===== config.mk =====
export PLATFORM = ihp-sg13g2
export DESIGN_NAME = note_lane_dropper_flat
export DESIGN_NICKNAME = d
export VERILOG_FILES = /design/src/rtl/note_lane_dropper_if.sv /design/src/rtl/note_lane_dropper.sv /design/src/flat_wrapper.sv
export SDC_FILE = /design/constraint.sdc
export NUM_CORES = 1
export LEC_CHECK = 0
export CAP_MARGIN = 15
export CORE_AREA = 18 18 548 551
export DETAILED_ROUTE_END_ITERATION = 8
export DIE_AREA = 0 0 566 569
export DONT_BUFFER_PORTS = 1
export GPL_TIMING_DRIVEN = 0
export HOLD_SLACK_MARGIN = 0.06
export PLACE_DENSITY = 0.3
export SYNTH_ARGS = -nofsm -noshare
export SYNTH_HDL_FRONTEND = slang
export SYNTH_SLANG_ARGS = --single-unit

===== constraint.sdc =====
create_clock -name frame_clk -period 17.75 [get_ports frame_clk]
set_clock_uncertainty 0.15 [all_clocks]
set_input_delay 2.6625 -clock frame_clk [delete_from_list [all_inputs] [get_ports frame_clk]]
set_output_delay 2.6625 -clock frame_clk [all_outputs]
set_load 0.01 [all_outputs]

===== src/rtl/note_lane_dropper_if.sv =====
// Lane bundle between the keyboard/score side and one falling-note engine:
// key codes in, sprite position, bitmap and judgement flags out.
`timescale 1ns/1ps
interface note_lane_dropper_if;
    logic [7:0]    keycode;
    logic [7:0]    keycode_second;
    logic [9:0]    dropX;
    logic [9:0]    dropY;
    logic [1599:0] arrow;
    logic          visible;
    logic          hit_perfect;
    logic          hit_good;
    logic          miss;
    logic          score_pulse;
    logic          busy;

    modport master (
        output keycode, keycode_second,
        input  dropX, dropY, arrow, visible, hit_perfect, hit_good, miss, score_pulse, busy
    );

    modport slave (
        input  keycode, keycode_second,
        output dropX, dropY, arrow, visible, hit_perfect, hit_good, miss, score_pulse, busy
    );
endinterface


===== src/rtl/note_lane_dropper.sv =====
// Single-lane falling note: waits START_DELAY frames after the start key, falls
// toward the judgement line and grades the first fresh lane-key press.
`timescale 1ns/1ps
module note_lane_dropper #(
    parameter logic [9:0]    LANE_X      = 10'd40,
    parameter logic [9:0]    Y_START     = 10'd100,
    parameter logic [9:0]    Y_MAX       = 10'd400,
    parameter logic [9:0]    NOTE_H      = 10'd40,
    parameter logic [11:0]   START_DELAY = 12'd2620,
    parameter logic [3:0]    SPEED       = 4'd1,
    parameter logic [9:0]    HIT_LO      = 10'd340,
    parameter logic [9:0]    PERF_LO     = 10'd360,
    parameter logic [9:0]    PERF_HI     = 10'd380,
    parameter logic [7:0]    KEY_CODE    = 8'h04,
    parameter logic [7:0]    START_KEY   = 8'h2c,
    parameter logic [7:0]    RESTART_KEY = 8'h01,
    parameter logic [1599:0] SPRITE      = {40{40'h00_ff_ff_ff_00}}
) (
    input  logic frame_clk,
    input  logic Reset,
    note_lane_dropper_if.slave lane
);

    typedef enum logic [1:0] {IDLE, WAIT, FALL, DONE} state_t;

    // Highest Y the note may take; a clamped step lands the bottom edge exactly on Y_MAX.
    localparam logic [9:0]  Y_FLOOR   = Y_MAX - NOTE_H;
    localparam logic [11:0] WAIT_LAST = START_DELAY - 12'd1;

    state_t      state_reg;
    logic [9:0]  y_reg;
    logic [11:0] counter_reg;
    logic        key_prev_reg;
    logic        hit_perfect_reg;
    logic        hit_good_reg;
    logic        miss_reg;
    logic        score_pulse_reg;
    logic        visible_reg;

    logic        key_now;
    logic        key_edge;
    logic        start_now;
    logic        restart_now;
    logic [9:0]  bottom;
    logic [10:0] y_sum;
    logic [9:0]  y_step_next;
    logic        in_hit;
    logic        in_perfect;

    always_comb begin
        key_now     = (lane.keycode == KEY_CODE) | (lane.keycode_second == KEY_CODE);
        key_edge    = key_now & ~key_prev_reg;
        start_now   = (lane.keycode == START_KEY);
        restart_now = (lane.keycode == RESTART_KEY);
        bottom      = y_reg + NOTE_H;
        y_sum       = {1'b0, y_reg} + {7'd0, SPEED};
        y_step_next = (y_sum > {1'b0, Y_FLOOR}) ? Y_FLOOR : y_sum[9:0];
        in_hit      = (bottom >= HIT_LO) && (bottom < Y_MAX);
        in_perfect  = (bottom >= PERF_LO) && (bottom < PERF_HI);
    end

    always_ff @(posedge frame_clk or posedge Reset) begin
        if (Reset) begin
            state_reg       <= IDLE;
            y_reg           <= Y_START;
            counter_reg     <= 12'd0;
            key_prev_reg    <= 1'b0;
            hit_perfect_reg <= 1'b0;
            hit_good_reg    <= 1'b0;
            miss_reg        <= 1'b0;
            score_pulse_reg <= 1'b0;
            visible_reg     <= 1'b0;
        end else begin
            key_prev_reg    <= key_now;
            score_pulse_reg <= 1'b0;
            case (state_reg)
                IDLE: begin
                    y_reg           <= Y_START;
                    counter_reg     <= 12'd0;
                    hit_perfect_reg <= 1'b0;
                    hit_good_reg    <= 1'b0;
                    miss_reg        <= 1'b0;
                    if (start_now) begin
                        state_reg   <= (START_DELAY == 12'd0) ? FALL : WAIT;
                        visible_reg <= 1'b1;
                    end
                end
                WAIT: begin
                    if (counter_reg == WAIT_LAST) begin
                        state_reg <= FALL;
                    end else begin
                        counter_reg <= counter_reg + 12'd1;
                    end
                end
                FALL: begin
                    // Reaching the line beats a key edge landing on the same frame.
                    if (bottom >= Y_MAX) begin
                        miss_reg    <= 1'b1;
                        state_reg   <= DONE;
                        visible_reg <= 1'b0;
                    end else if (key_edge && in_hit) begin
                        hit_perfect_reg <= in_perfect;
                        hit_good_reg    <= ~in_perfect;
                        score_pulse_reg <= 1'b1;
                        state_reg       <= DONE;
                        visible_reg     <= 1'b0;
                    end else begin
                        y_reg <= y_step_next;
                    end
                end
                DONE: begin
                    if (restart_now) begin
                        state_reg       <= IDLE;
                        y_reg           <= Y_START;
                        hit_perfect_reg <= 1'b0;
                        hit_good_reg    <= 1'b0;
                        miss_reg        <= 1'b0;
                    end
                end
                default: begin
                    state_reg   <= IDLE;
                    visible_reg <= 1'b0;
                end
            endcase
        end
    end

    assign lane.dropX       = LANE_X;
    assign lane.dropY       = y_reg;
    assign lane.visible     = visible_reg;
    assign lane.busy        = visible_reg;
    assign lane.hit_perfect = hit_perfect_reg;
    assign lane.hit_good    = hit_good_reg;
    assign lane.miss        = miss_reg;
    assign lane.score_pulse = score_pulse_reg;

    // Sprite gated row by row so the renderer sees zeros whenever the note is hidden.
    generate
        for (genvar gi = 0; gi < 40; gi++) begin : g_arrow_row
            assign lane.arrow[gi*40 +: 40] = visible_reg ? SPRITE[gi*40 +: 40] : 40'd0;
        end
    endgenerate

endmodule


===== src/flat_wrapper.sv =====
// flat-port wrapper written by rule: the top's interface ports become plain ports
module note_lane_dropper_flat 
#(
    parameter logic [9:0]    LANE_X      = 10'd40,
    parameter logic [9:0]    Y_START     = 10'd100,
    parameter logic [9:0]    Y_MAX       = 10'd400,
    parameter logic [9:0]    NOTE_H      = 10'd40,
    parameter logic [11:0]   START_DELAY = 12'd2620,
    parameter logic [3:0]    SPEED       = 4'd1,
    parameter logic [9:0]    HIT_LO      = 10'd340,
    parameter logic [9:0]    PERF_LO     = 10'd360,
    parameter logic [9:0]    PERF_HI     = 10'd380,
    parameter logic [7:0]    KEY_CODE    = 8'h04,
    parameter logic [7:0]    START_KEY   = 8'h2c,
    parameter logic [7:0]    RESTART_KEY = 8'h01,
    parameter logic [1599:0] SPRITE      = {40{40'h00_ff_ff_ff_00}}
)
  (frame_clk, Reset, lane_keycode, lane_keycode_second, lane_dropX, lane_dropY, lane_arrow, lane_visible, lane_hit_perfect, lane_hit_good, lane_miss, lane_score_pulse, lane_busy);
  note_lane_dropper_if lane_i ();
  input  logic frame_clk;
  input  logic Reset;
  input wire logic [$bits(lane_i.keycode)-1:0] lane_keycode;
  input wire logic [$bits(lane_i.keycode_second)-1:0] lane_keycode_second;
  output wire logic [$bits(lane_i.dropX)-1:0] lane_dropX;
  output wire logic [$bits(lane_i.dropY)-1:0] lane_dropY;
  output wire logic [$bits(lane_i.arrow)-1:0] lane_arrow;
  output wire logic [$bits(lane_i.visible)-1:0] lane_visible;
  output wire logic [$bits(lane_i.hit_perfect)-1:0] lane_hit_perfect;
  output wire logic [$bits(lane_i.hit_good)-1:0] lane_hit_good;
  output wire logic [$bits(lane_i.miss)-1:0] lane_miss;
  output wire logic [$bits(lane_i.score_pulse)-1:0] lane_score_pulse;
  output wire logic [$bits(lane_i.busy)-1:0] lane_busy;
  assign lane_i.keycode = lane_keycode;
  assign lane_i.keycode_second = lane_keycode_second;
  assign lane_dropX = lane_i.dropX;
  assign lane_dropY = lane_i.dropY;
  assign lane_arrow = lane_i.arrow;
  assign lane_visible = lane_i.visible;
  assign lane_hit_perfect = lane_i.hit_perfect;
  assign lane_hit_good = lane_i.hit_good;
  assign lane_miss = lane_i.miss;
  assign lane_score_pulse = lane_i.score_pulse;
  assign lane_busy = lane_i.busy;
  note_lane_dropper #(.LANE_X(LANE_X), .Y_START(Y_START), .Y_MAX(Y_MAX), .NOTE_H(NOTE_H), .START_DELAY(START_DELAY), .SPEED(SPEED), .HIT_LO(HIT_LO), .PERF_LO(PERF_LO), .PERF_HI(PERF_HI), .KEY_CODE(KEY_CODE), .START_KEY(START_KEY), .RESTART_KEY(RESTART_KEY), .SPRITE(SPRITE)) u_core (.frame_clk(frame_clk), .Reset(Reset), .lane(lane_i));
endmodule

Word-level counts from Yosys, hierarchy flattened:

Cells that the tools add are included.

* add/sub/neg operators: 3
* order comparisons: 6
* eq/ne operators: 17
* muxes and demuxes: 30
* bitwise operators: 4
* reductions and logical operators: 13

Operators with widths (number)
* $mux 10: 4
* $mux 32: 1
* $ge 10x9->1 const B: 3
* $pmux 10 s3: 1
* $pmux 12 s2: 1
* $lt 10x9->1 const B: 2
* $eq 8x3->1 const B: 2
* $add 12x1->12 const B: 1
* $eq 12x12->1 const B: 1
* $mux 1: 12
* $mux 12: 1
* $reduce_and 4->1: 3
* $add 10x1->11 const B: 1
* $gt 11x9->1 const B: 1
* $add 10x6->10 const B: 1
* $mux 2: 5
* $ne 2x1->1 const B: 5
* $pmux 1 s3: 3
* $eq 8x1->1 const B: 1
* $eq 8x6->1 const B: 1
* $pmux 2 s4: 1
* $ne 2x2->1 const B: 3
* $reduce_and 3->1: 2
* $eq 2x2->1 const B: 2
* 11 further kinds: 15

* bits in registers: 30
* input bits: 18
* output and inout bits: 1626
* logic and storage cells: 82

Depth between registers and ports, before layout:

Gate-level depths: netlist (run 1).

* depth in word-level cells: 7
* depth in mapped cells: 8
* depth with buffers taken out: 6

Least setup slack after synthesis (run 1):

Ideal clock, no wire load.

* path type: reg-to-output
* start point: reg u_core.visible_reg, in the netlist u_core.lane.busy
* end point: out lane_arrow[1008]
* arrival time: 7022 ps
* data required time: 14938 ps
* slack: 7915 ps
* stages on the path, launching flop included: 2
* buffers on the path: 1
* cells stage by stage: dfrbpq_1 > buf_1

* word-level cells in the longest chain between the ends: 1

RTL lines
* start: declaration: RTL line note_lane_dropper.sv:38 `logic visible_reg;`
* start signal: assignment: RTL line note_lane_dropper.sv:72 `visible_reg <= 1'b0;`
* start signal: assignment: RTL line note_lane_dropper.sv:85 `visible_reg <= 1'b1;`
* start signal: assignment: RTL line note_lane_dropper.sv:100 `visible_reg <= 1'b0;`
* $mux 32: RTL line note_lane_dropper.sv:140 `assign lane.arrow[gi*40 +: 40] = visible_reg ? SPRITE[gi*40 +: 40] : 40'd0;`
* end: declaration: RTL line flat_wrapper.sv:26 `output wire logic [$bits(lane_i.arrow)-1:0] lane_arrow;`

No other way between the ends.

Final worst setup path (run 1):

* start point: reg u_core.visible_reg, in the netlist u_core.lane.busy
* end point: out lane_arrow[928]

Same word-level chain as after synthesis.

==> results of run 1 <==
[worst min-delay path, cell delays in order, from the launching register on]
cell	delay (ns)
dfrbpq_1	0.18
xor2_1	0.08
nor2_1	0.04
[power by group through the flow]
stage,combinational [mW],sequential [mW],clock [mW]
3_5_place_dp,0.225,0.127,0
5_1_grt,0.264,0.128,0.106
3_3_place_gp,0.366,0.140,0
4_1_cts,0.225,0.127,0.103
6_report,0.236,0.123,0.116
2_1_floorplan,0.304,0.125,0
[area by class of cell]
| cell class | count | area, um2 | area share, % |
|---|---|---|---|
| diodes | 1 | 5.44 | 0.0256 |
| plain buffers | 1618 | 11800 | 55.5 |
| clock inverters | 3 | 16.3 | 0.0769 |
| clock buffers | 9 | 408 | 1.92 |
| tie cells | 651 | 4720 | 22.3 |
| repair buffers | 186 | 1350 | 6.36 |
| flip-flops and latches | 29 | 1420 | 6.69 |
| inverters | 21 | 114 | 0.539 |
| multi-input cells | 140 | 1400 | 6.57 |
[cell families after synthesis]
kind of cell,after synthesis,synth area share [%]
compound gates,44,3.10
mux,3,0.369
flops,29,9.64
simple gates,89,5.60
xor+xnor,4,0.394
buf+inv,1639,80.8
other cells,2,0.0985
[metrics by stage]
| step | hold slack (ns) | instance area (um2) |
|---|---|---|
| floorplan | 0.137 | 19400 |
| global placement | 0.179 | 19400 |
| detailed placement | 0.178 | 20800 |
| CTS | 0.185 | 21200 |
| global route | 0.209 | 21200 |
| finish | 0.178 | 21200 |
[layer usage]
layer,up-vias,global-route usage [%],routed length (um)
Metal1,4986,-,-
Metal2,2989,6.15,37800
Metal3,38,3.63,28400
Metal4,0,0,318
Metal5,-,0,0
[synthesized netlist by cell type]
cell type	n	area, um2
inv_1	21	114
a221oi_1	2	29.0
buf_4	4	58.1
nand2b_1	6	54.4
xor2_1	2	29.0
nand3_1	8	72.6
a22oi_1	7	75.9
or4_1	3	43.5
nor3_2	1	16.3
nor2b_2	1	12.7
tielo	1	7.26
nand2_1	15	109
nor2_1	17	123
xnor2_1	2	29.0
buf_2	1	9.07
or3_2	1	14.5
mux2_1	3	54.4
nor4_1	7	76.2
nand3b_1	3	38.1
or2_1	6	54.4
nand4_1	4	43.5
buf_1	1612	11700
o21ai_1	15	136
tiehi	1	7.26
nand2b_2	1	14.5
nand2_2	1	10.9
or2_2	1	10.9
dfrbpq_1	29	1420
and2_1	6	54.4
a21oi_1	11	99.8
a21o_1	8	102
buf_8	1	23.6
nor2b_1	1	9.07
and3_1	1	12.7
a21oi_2	1	14.5
nor3_1	6	54.4
[worst max-delay path by stage]
stage / slack (ns) / end / from
after global routing: 12.53 / lane_arrow[928] / u_core.lane.busy
after global placement: 5.74 / lane_arrow[1451] / u_core.lane.busy
after floorplan: 7.92 / lane_arrow[1008] / u_core.lane.busy
after detailed placement: 12.85 / lane_arrow[52] / u_core.lane.busy
final: 13.09 / lane_arrow[928] / u_core.lane.busy
after CTS: 12.66 / lane_arrow[52] / u_core.lane.busy
==> impl_results.md, run 1 <==
- Status: finished clean
- Tmin final: 4.66 ns
- CTS clk-pin slew, worst paths: 0.02 ns
- Detailed-route DRC error count: 0
- Die Wd: 566 um
- Synth Register Bits: 29
- CTS tree: done
- Crit Path Category: reg2out
- Crit path depth: 8
- Syn Std Cell Area: 14,700 um2
- Vias in the first global route: 8,023
- Critical Path Sink Type: output pin
- Final Hold Fails: 0
- Register area share after synthesis: 9.64%
- DRT Pass-1 Iters: 4
- Layout Utilization: 7.58%
- HP Class: reg2reg
- Power Dens Cells: 22.4 nW/um2
- Die height: 569 um
- WL/cell: 25.1 um
- Final worst path period share: 26.2%
- Sw Ratio: 41.1%
- Via Count: 8,013
- Total die area: 322,000 um2
- Vias per inst: 3.01
- Max reg flops: 12
- Critical path peak fanout: 8
- HPWL Detailed: 64,100 um
- Fill cells: 21,803
- Worst Tran Pin Value: 0.375 ns
- Setup TNS: 0 ns
- Fin cells: 2,658
- Type of origin of the critical path: register
- Initial core utilization: 5.26%
- Antenna Violating Nets Remaining: 0
- Comb pwr share: 49.6%
- I/O pin cnt: 1,644
- Total CTS buffers: 9
- Static Leak: 16,100 nW
- Cell-by-cell listing of the critical path: buf_1, buf_1, buf_1, buf_1, buf_1, buf_1, buf_1, buf_1
- Std cell rows: 140
- Worst Hold Depth: 2
- Top Family by Delay on Critical Path: buffers and inverters
- Deepest clock path buffer count: 2
- Worst path bufs/invs: 8
- Dpl cells: 2,645
- Pwr Total: 0.475 mW
- Crit-path max cell delay: 0.31 ns
- Core Region: 280,000 um2
- Final worst setup slack: 13.09 ns
- RSZ-0062 raised after global routing: false
- Clock Sinks: 29
- Most frequent cells in the layout: buf_1, tielo, dfrbpq_1, inv_1, nor2_1
- Fin. max-slew vios: 0
- Syn-to-layout area delta: 44.0%
- Syn Inst Count: 1,810
- Reg2reg setup slack: 16.08 ns
- # port buffers: 0
- Setup Buffers After CTS: 0
- Pre-CTS WS: 12.85 ns
- # nets final: 2,674
- Initial antenna violation count: 5
- Critical R2R Capture: u_core.lane.dropY[4]
- Hold path startpoint: u_core.counter_reg[5]
- Cts hold-fix bufs: 0
- Hold Path End: u_core.counter_reg[5]
- Worst skew pair latency: 0.16 ns
- Syn_area_per_cell: 8.14 um2
- VDD IR-drop max: 0.344 mV
- Cts repair resizes: 0
- Max-cap violations: 0
- Gpl congestion: 0.602
- Critical path's slowest cell: buf_1
- Clk root buf: buf_16
- Most common cell after layout, fill and taps aside: buf_1
- Switching power: 0.195 mW
- Worst path required time: 14.94 ns
- Synth unique cells: 36
- R2R depth: 8
- Final WL: 66,600 um
- Fmax: 0.215 GHz
- Max-slew headroom: 85.0%
- Number of max-fanout violations in the final report: 0
- Worst r2r src: u_core.lane.dropY[3]
- First-pass GRT wire length: 84,800 um
- H-tree levels: 3
- Clk pwr share: 24.5%
- Final setup viols: 0
- Crit path arrival time: 1.85 ns
- P_int: 0.264 mW
- Total global-route track usage: 2.39%
- Largest net degree at the start of global routing: 9
- CP most frequent cell: buf_1
- Overflow after GRT: 0
- 1st-iter DRT viols: 308
- Share of post-route cells with drive strength above 1: 0.828%
- Seq pwr share: 26.0%
- Synth warn: 1
- Well Taps: 0
No activity file was read; power rests on OpenSTA's default activity.
==> run 2: changes to the inputs <==
==> constraint.sdc (replaced) <==
create_clock -name frame_clk -period 4.7 [get_ports frame_clk]
set_clock_uncertainty 0.15 [all_clocks]
set_input_delay 0.705 -clock frame_clk [delete_from_list [all_inputs] [get_ports frame_clk]]
set_output_delay 0.705 -clock frame_clk [all_outputs]
set_load 0.01 [all_outputs]
==> impl_results.md, run 2 (same netlist as run 1, synthesis figures left out) <==
- Number of max-fanout violations in the final report: 0
- GRT busiest layer: Metal2
- GR Util Metal3: 3.48%
- VDD IR-drop max: 6.40 mV
- Max reg flops: 12
- 1st-iter DRT viols: 329
- Total die area: 322,000 um2
- Cts repair resizes: 0
- Setup Buffers After CTS: 0
- Setup TNS: 0 ns
- Status: finished clean
- Initial antenna violation count: 2
- First-pass GRT wire length: 83,400 um
- Clk root buf: buf_16
- Largest net degree at the start of global routing: 9
- Most frequent cells in the layout: buf_1, tielo, dfrbpq_1, inv_1, nor2_1
- Std cell rows: 140
- Detailed-route DRC error count: 0
- Antenna Violating Nets Remaining: 0
- WL/cell: 24.6 um
- Pwr Total: 1.75 mW
- Metal2 Use GR: 6.11%
- Most common cell after layout, fill and taps aside: buf_1
- Pre-CTS WS: 1.46 ns
- HP Class: reg2reg
- DRT Pass-1 Iters: 4
- Layout Utilization: 7.58%
- Static Leak: 16,100 nW
- Final Hold Fails: 0
- Die Wd: 566 um
- Critical path peak fanout: 8
- Max-cap violations: 0
- HPWL Detailed: 62,800 um
- Overflow after GRT: 0
- Fin. max-slew vios: 0
- Max-slew headroom: 83.7%
- Core Region: 280,000 um2
- Gpl congestion: 0.601
- Via Count: 8,099
- Crit Path Category: reg2out
- Worst Tran Pin Value: 0.408 ns
- Clock Sinks: 29
- CTS tree: done
- H-tree levels: 3
- Final worst path period share: 63.3%
- Die height: 569 um
- Final setup viols: 0
- I/O pin cnt: 1,644
- Syn-to-layout area delta: 44.1%
- Vias in the first global route: 7,940
- Cts hold-fix bufs: 0
- Total global-route track usage: 2.34%
- Worst path required time: 3.85 ns
- RSZ-0062 raised after global routing: false
- Worst skew pair latency: 0.16 ns
- Crit path arrival time: 2.12 ns
- Final worst setup slack: 1.73 ns
- Share of post-route cells with drive strength above 1: 0.865%
- Final WL: 65,400 um
- Critical Path Sink Type: output pin
- Final instance area: 21,200 um2
- Power Dens Cells: 82.2 nW/um2
- Fmax: 0.336 GHz
- Well Taps: 0
- # port buffers: 0
- Tmin final: 2.97 ns
- Ant diodes: 0
- # nets final: 2,675
- Initial core utilization: 5.26%
- Area after DPL: 20,800 um2
- Total CTS buffers: 9
- Deepest clock path buffer count: 2
- Type of origin of the critical path: register
- CTS clk-pin slew, worst paths: 0.02 ns
- Metal4 Use GR: 0%
- Vias per inst: 3.05
==> run 2: changes by cell type in the layout (fill, tap and decap cells not counted) <==
cell	previous run	this run
dfrbpq_1	29	28
dfrbpq_2	0	1
antennanp	1	0
buf_1	1798	1799
==> run 2: cell type report <==
class	count	area, um2
plain buffers	1618	11800
clock buffers	9	408
tie cells	651	4720
repair buffers	187	1360
flip-flops and latches	29	1420
clock inverters	3	16.3
inverters	21	114
fillers	21826	259000
multi-input cells	140	1400
==> run 2: critical path: stages (launching register included) <==
cell	delay [ns]
dfrbpq_2	0.17
buf_1	0.32
buf_1	0.31
buf_1	0.28
buf_1	0.22
buf_1	0.17
buf_1	0.12
buf_1	0.11
buf_1	0.14
buf_1	0.12
==> run 2: through the flow <==
stage	instances	hold slack, ns
3_5_place_dp	2646	0.171
4_1_cts	2658	0.177
6_report	2658	0.171
3_3_place_gp	2459	0.175
2_1_floorplan	2459	0.137
5_1_grt	2658	0.200
==> run 2: per-layer routing <==
metal | routed length (um) | up-vias
Metal1 | - | 4979
Metal2 | 37600 | 3096
Metal3 | 27700 | 24
Metal4 | 117 | 0
Metal5 | 0 | -
==> run 2: report_power, final <==
| group | internal, mW | switching, mW |
|---|---|---|
| clock | 0.279 | 0.0986 |
| combinational | 0.313 | 0.575 |
| sequential | 0.404 | 0.0584 |
| total | 0.997 | 0.732 |
==> run 2: path summary, 6_finish.rpt <==
| path | from | to | slack (ns) | depth (start not counted) |
|---|---|---|---|---|
| setup / recovery | u_core.lane.busy | lane_arrow[888] | 1.73 | 9 |
| hold / removal | u_core.counter_reg[1] | u_core.counter_reg[1] | 0.17 | 2 |
| setup reg to reg | u_core.lane.dropY[3] | u_core.lane.dropY[4] | 2.98 | 8 |
| hold reg to reg | u_core.counter_reg[1] | u_core.counter_reg[1] | 0.17 | 2 |
| max in group asynchronous | Reset | u_core.counter_reg[1] | 3.39 | 3 |
| min in group asynchronous | Reset | u_core.lane.dropY[3] | 0.69 | 2 |
==> run 3: changes to the inputs <==
==> constraint.sdc (replaced) <==
create_clock -name frame_clk -period 2.9 [get_ports frame_clk]
set_clock_uncertainty 0.15 [all_clocks]
set_input_delay 0.435 -clock frame_clk [delete_from_list [all_inputs] [get_ports frame_clk]]
set_output_delay 0.435 -clock frame_clk [all_outputs]
set_load 0.01 [all_outputs]
==> impl_results.md, run 3 (same netlist as run 1, synthesis figures left out) <==
- Top Family by Delay on Critical Path: buffers and inverters
- Via Count: 8,113
- Worst Tran Pin Value: 0.408 ns
- Static Leak: 16,100 nW
- Worst hold margin: 0.171 ns
- Gpl congestion: 0.601
- I/O pin cnt: 1,644
- Largest net degree at the start of global routing: 9
- Crit path arrival time: 1.83 ns
- Crit-path max cell delay: 0.31 ns
- Total CTS buffers: 9
- Crit Path Category: reg2out
- Layout Utilization: 7.58%
- Critical path peak fanout: 8
- Cts hold-fix bufs: 0
- Seq pwr share: 26.6%
- Cell-by-cell listing of the critical path: buf_1, buf_2, buf_1, buf_1, buf_1, buf_1, buf_1, buf_1
- Max reg flops: 12
- H-tree levels: 3
- Worst path required time: 2.32 ns
- Final setup viols: 0
- Pwr Total: 2.82 mW
- Fmax: 0.414 GHz
- Critical path's slowest cell: dfrbpq_2
- Share of post-route cells with drive strength above 1: 0.903%
- R2R depth: 8
- Die Wd: 566 um
- Max-cap violations: 0
- VDD IR-drop max: 10.4 mV
- Clk pwr share: 22.3%
- WL/cell: 24.6 um
- Switching power: 1.19 mW
- 1st-iter DRT viols: 336
- DRT Pass-1 Iters: 4
- Worst skew pair latency: 0.16 ns
- Total global-route track usage: 2.34%
- Metal2 WL: 37,500 um
- # nets final: 2,674
- First-pass GRT wire length: 83,400 um
- Die height: 569 um
- Status: finished clean
- Max-slew headroom: 83.7%
- Setup TNS: 0 ns
- Sw Ratio: 42.1%
- Final worst path period share: 83.3%
- Tmin final: 2.42 ns
- Type of origin of the critical path: register
- Total die area: 322,000 um2
- Std cell rows: 140
- Worst path bufs/invs: 8
- Core Region: 280,000 um2
- Final instance area: 21,200 um2
- Number of max-fanout violations in the final report: 0
- P_int: 1.62 mW
- CTS tree: done
- Worst r2r src: u_core.lane.dropY[3]
- Crit path depth: 8
- Final WL: 65,400 um
- Highest Signal Layer: Metal4
- # port buffers: 0
- Final worst setup slack: 0.485 ns
- Dpl cells: 2,646
- Initial core utilization: 5.26%
- Setup crit end: lane_arrow[888]
- CP most frequent cell: buf_1
- Pre-CTS WS: -0.0659 ns
- Fin cells: 2,658
- Detailed-route DRC error count: 0
- Critical path origin: u_core.lane.busy
- Power Dens Cells: 133 nW/um2
- CTS clk-pin slew, worst paths: 0.02 ns
- RSZ-0062 raised after global routing: false
- Critical R2R Capture: u_core.lane.dropY[4]
- Overflow after GRT: 0
- Antenna Violating Nets Remaining: 0
- Deepest clock path buffer count: 2
- Well Taps: 0
- Critical Path Sink Type: output pin
- HP Class: reg2reg
- Reg2reg setup slack: 1.19 ns
- Vias in the first global route: 7,940
- Fin. max-slew vios: 0
- Syn-to-layout area delta: 44.1%
- HPWL Detailed: 62,800 um
- Vias per inst: 3.05
- Most common cell after layout, fill and taps aside: buf_1
- Comb pwr share: 51.0%
- Final Hold Fails: 0
- Most frequent cells in the layout: buf_1, tielo, dfrbpq_1, inv_1, nor2_1
- Area after DPL: 20,800 um2
- Metal4 Routed Length: 134 um
- Wire length on Metal3: 27,700 um
- Initial antenna violation count: 2
- Clock Sinks: 29
- Clk root buf: buf_16
==> run 3: per-layer routing <==
| metal | up-vias | GRT usage, % |
|---|---|---|
| Metal2 | 3109 | 6.11 |
| Metal1 | 4982 | - |
| Metal5 | - | 0 |
| Metal3 | 22 | 3.48 |
| Metal4 | 0 | 0 |
==> run 3: power by group through the flow <==
stage                     combinational [mW]  clock [mW]  sequential [mW]
after floorplan                         1.42           0            0.767
after global routing                    1.60       0.643            0.774
after CTS                               1.37       0.624            0.766
after detailed placement                1.37           0            0.764
final                                   1.44       0.630            0.751
after global placement                  1.73           0            0.841
==> run 3: worst min-delay path: cells and delay by family, from the launching register on <==
family	cells	cell delay, ns
DFF	1	0.19
buffers and inverters	1	0.04
AOI/OAI and AO/OA	1	0.06
==> run 3: area by class of cell <==
type / count / area, um2
flip-flops and latches: 29 / 1420
clock buffers: 9 / 408
tie cells: 651 / 4720
fillers: 21828 / 259000
repair buffers: 186 / 1350
plain buffers: 1618 / 11800
clock inverters: 3 / 16.3
inverters: 21 / 114
multi-input cells: 140 / 1400
diodes: 1 / 5.44
==> run 3: what timing repair did <==
item,4_1_cts,5_1_grt
gates cloned,0,0
gates resized for setup,0,1
setup buffers,0,0
setup endpoints to repair,72,16
==> run 3: how the worst min path moves through the flow <==
stage                          start                    end  slack [ns]  cells past startpoint
2_1_floorplan       u_core.lane.miss       u_core.lane.miss        0.14                      2
3_3_place_gp   u_core.counter_reg[1]  u_core.counter_reg[1]        0.17                      2
3_5_place_dp   u_core.counter_reg[1]  u_core.counter_reg[1]        0.17                      2
4_1_cts        u_core.counter_reg[1]  u_core.counter_reg[1]        0.18                      2
5_1_grt        u_core.counter_reg[1]  u_core.counter_reg[1]        0.20                      2
6_report       u_core.counter_reg[1]  u_core.counter_reg[1]        0.17                      2
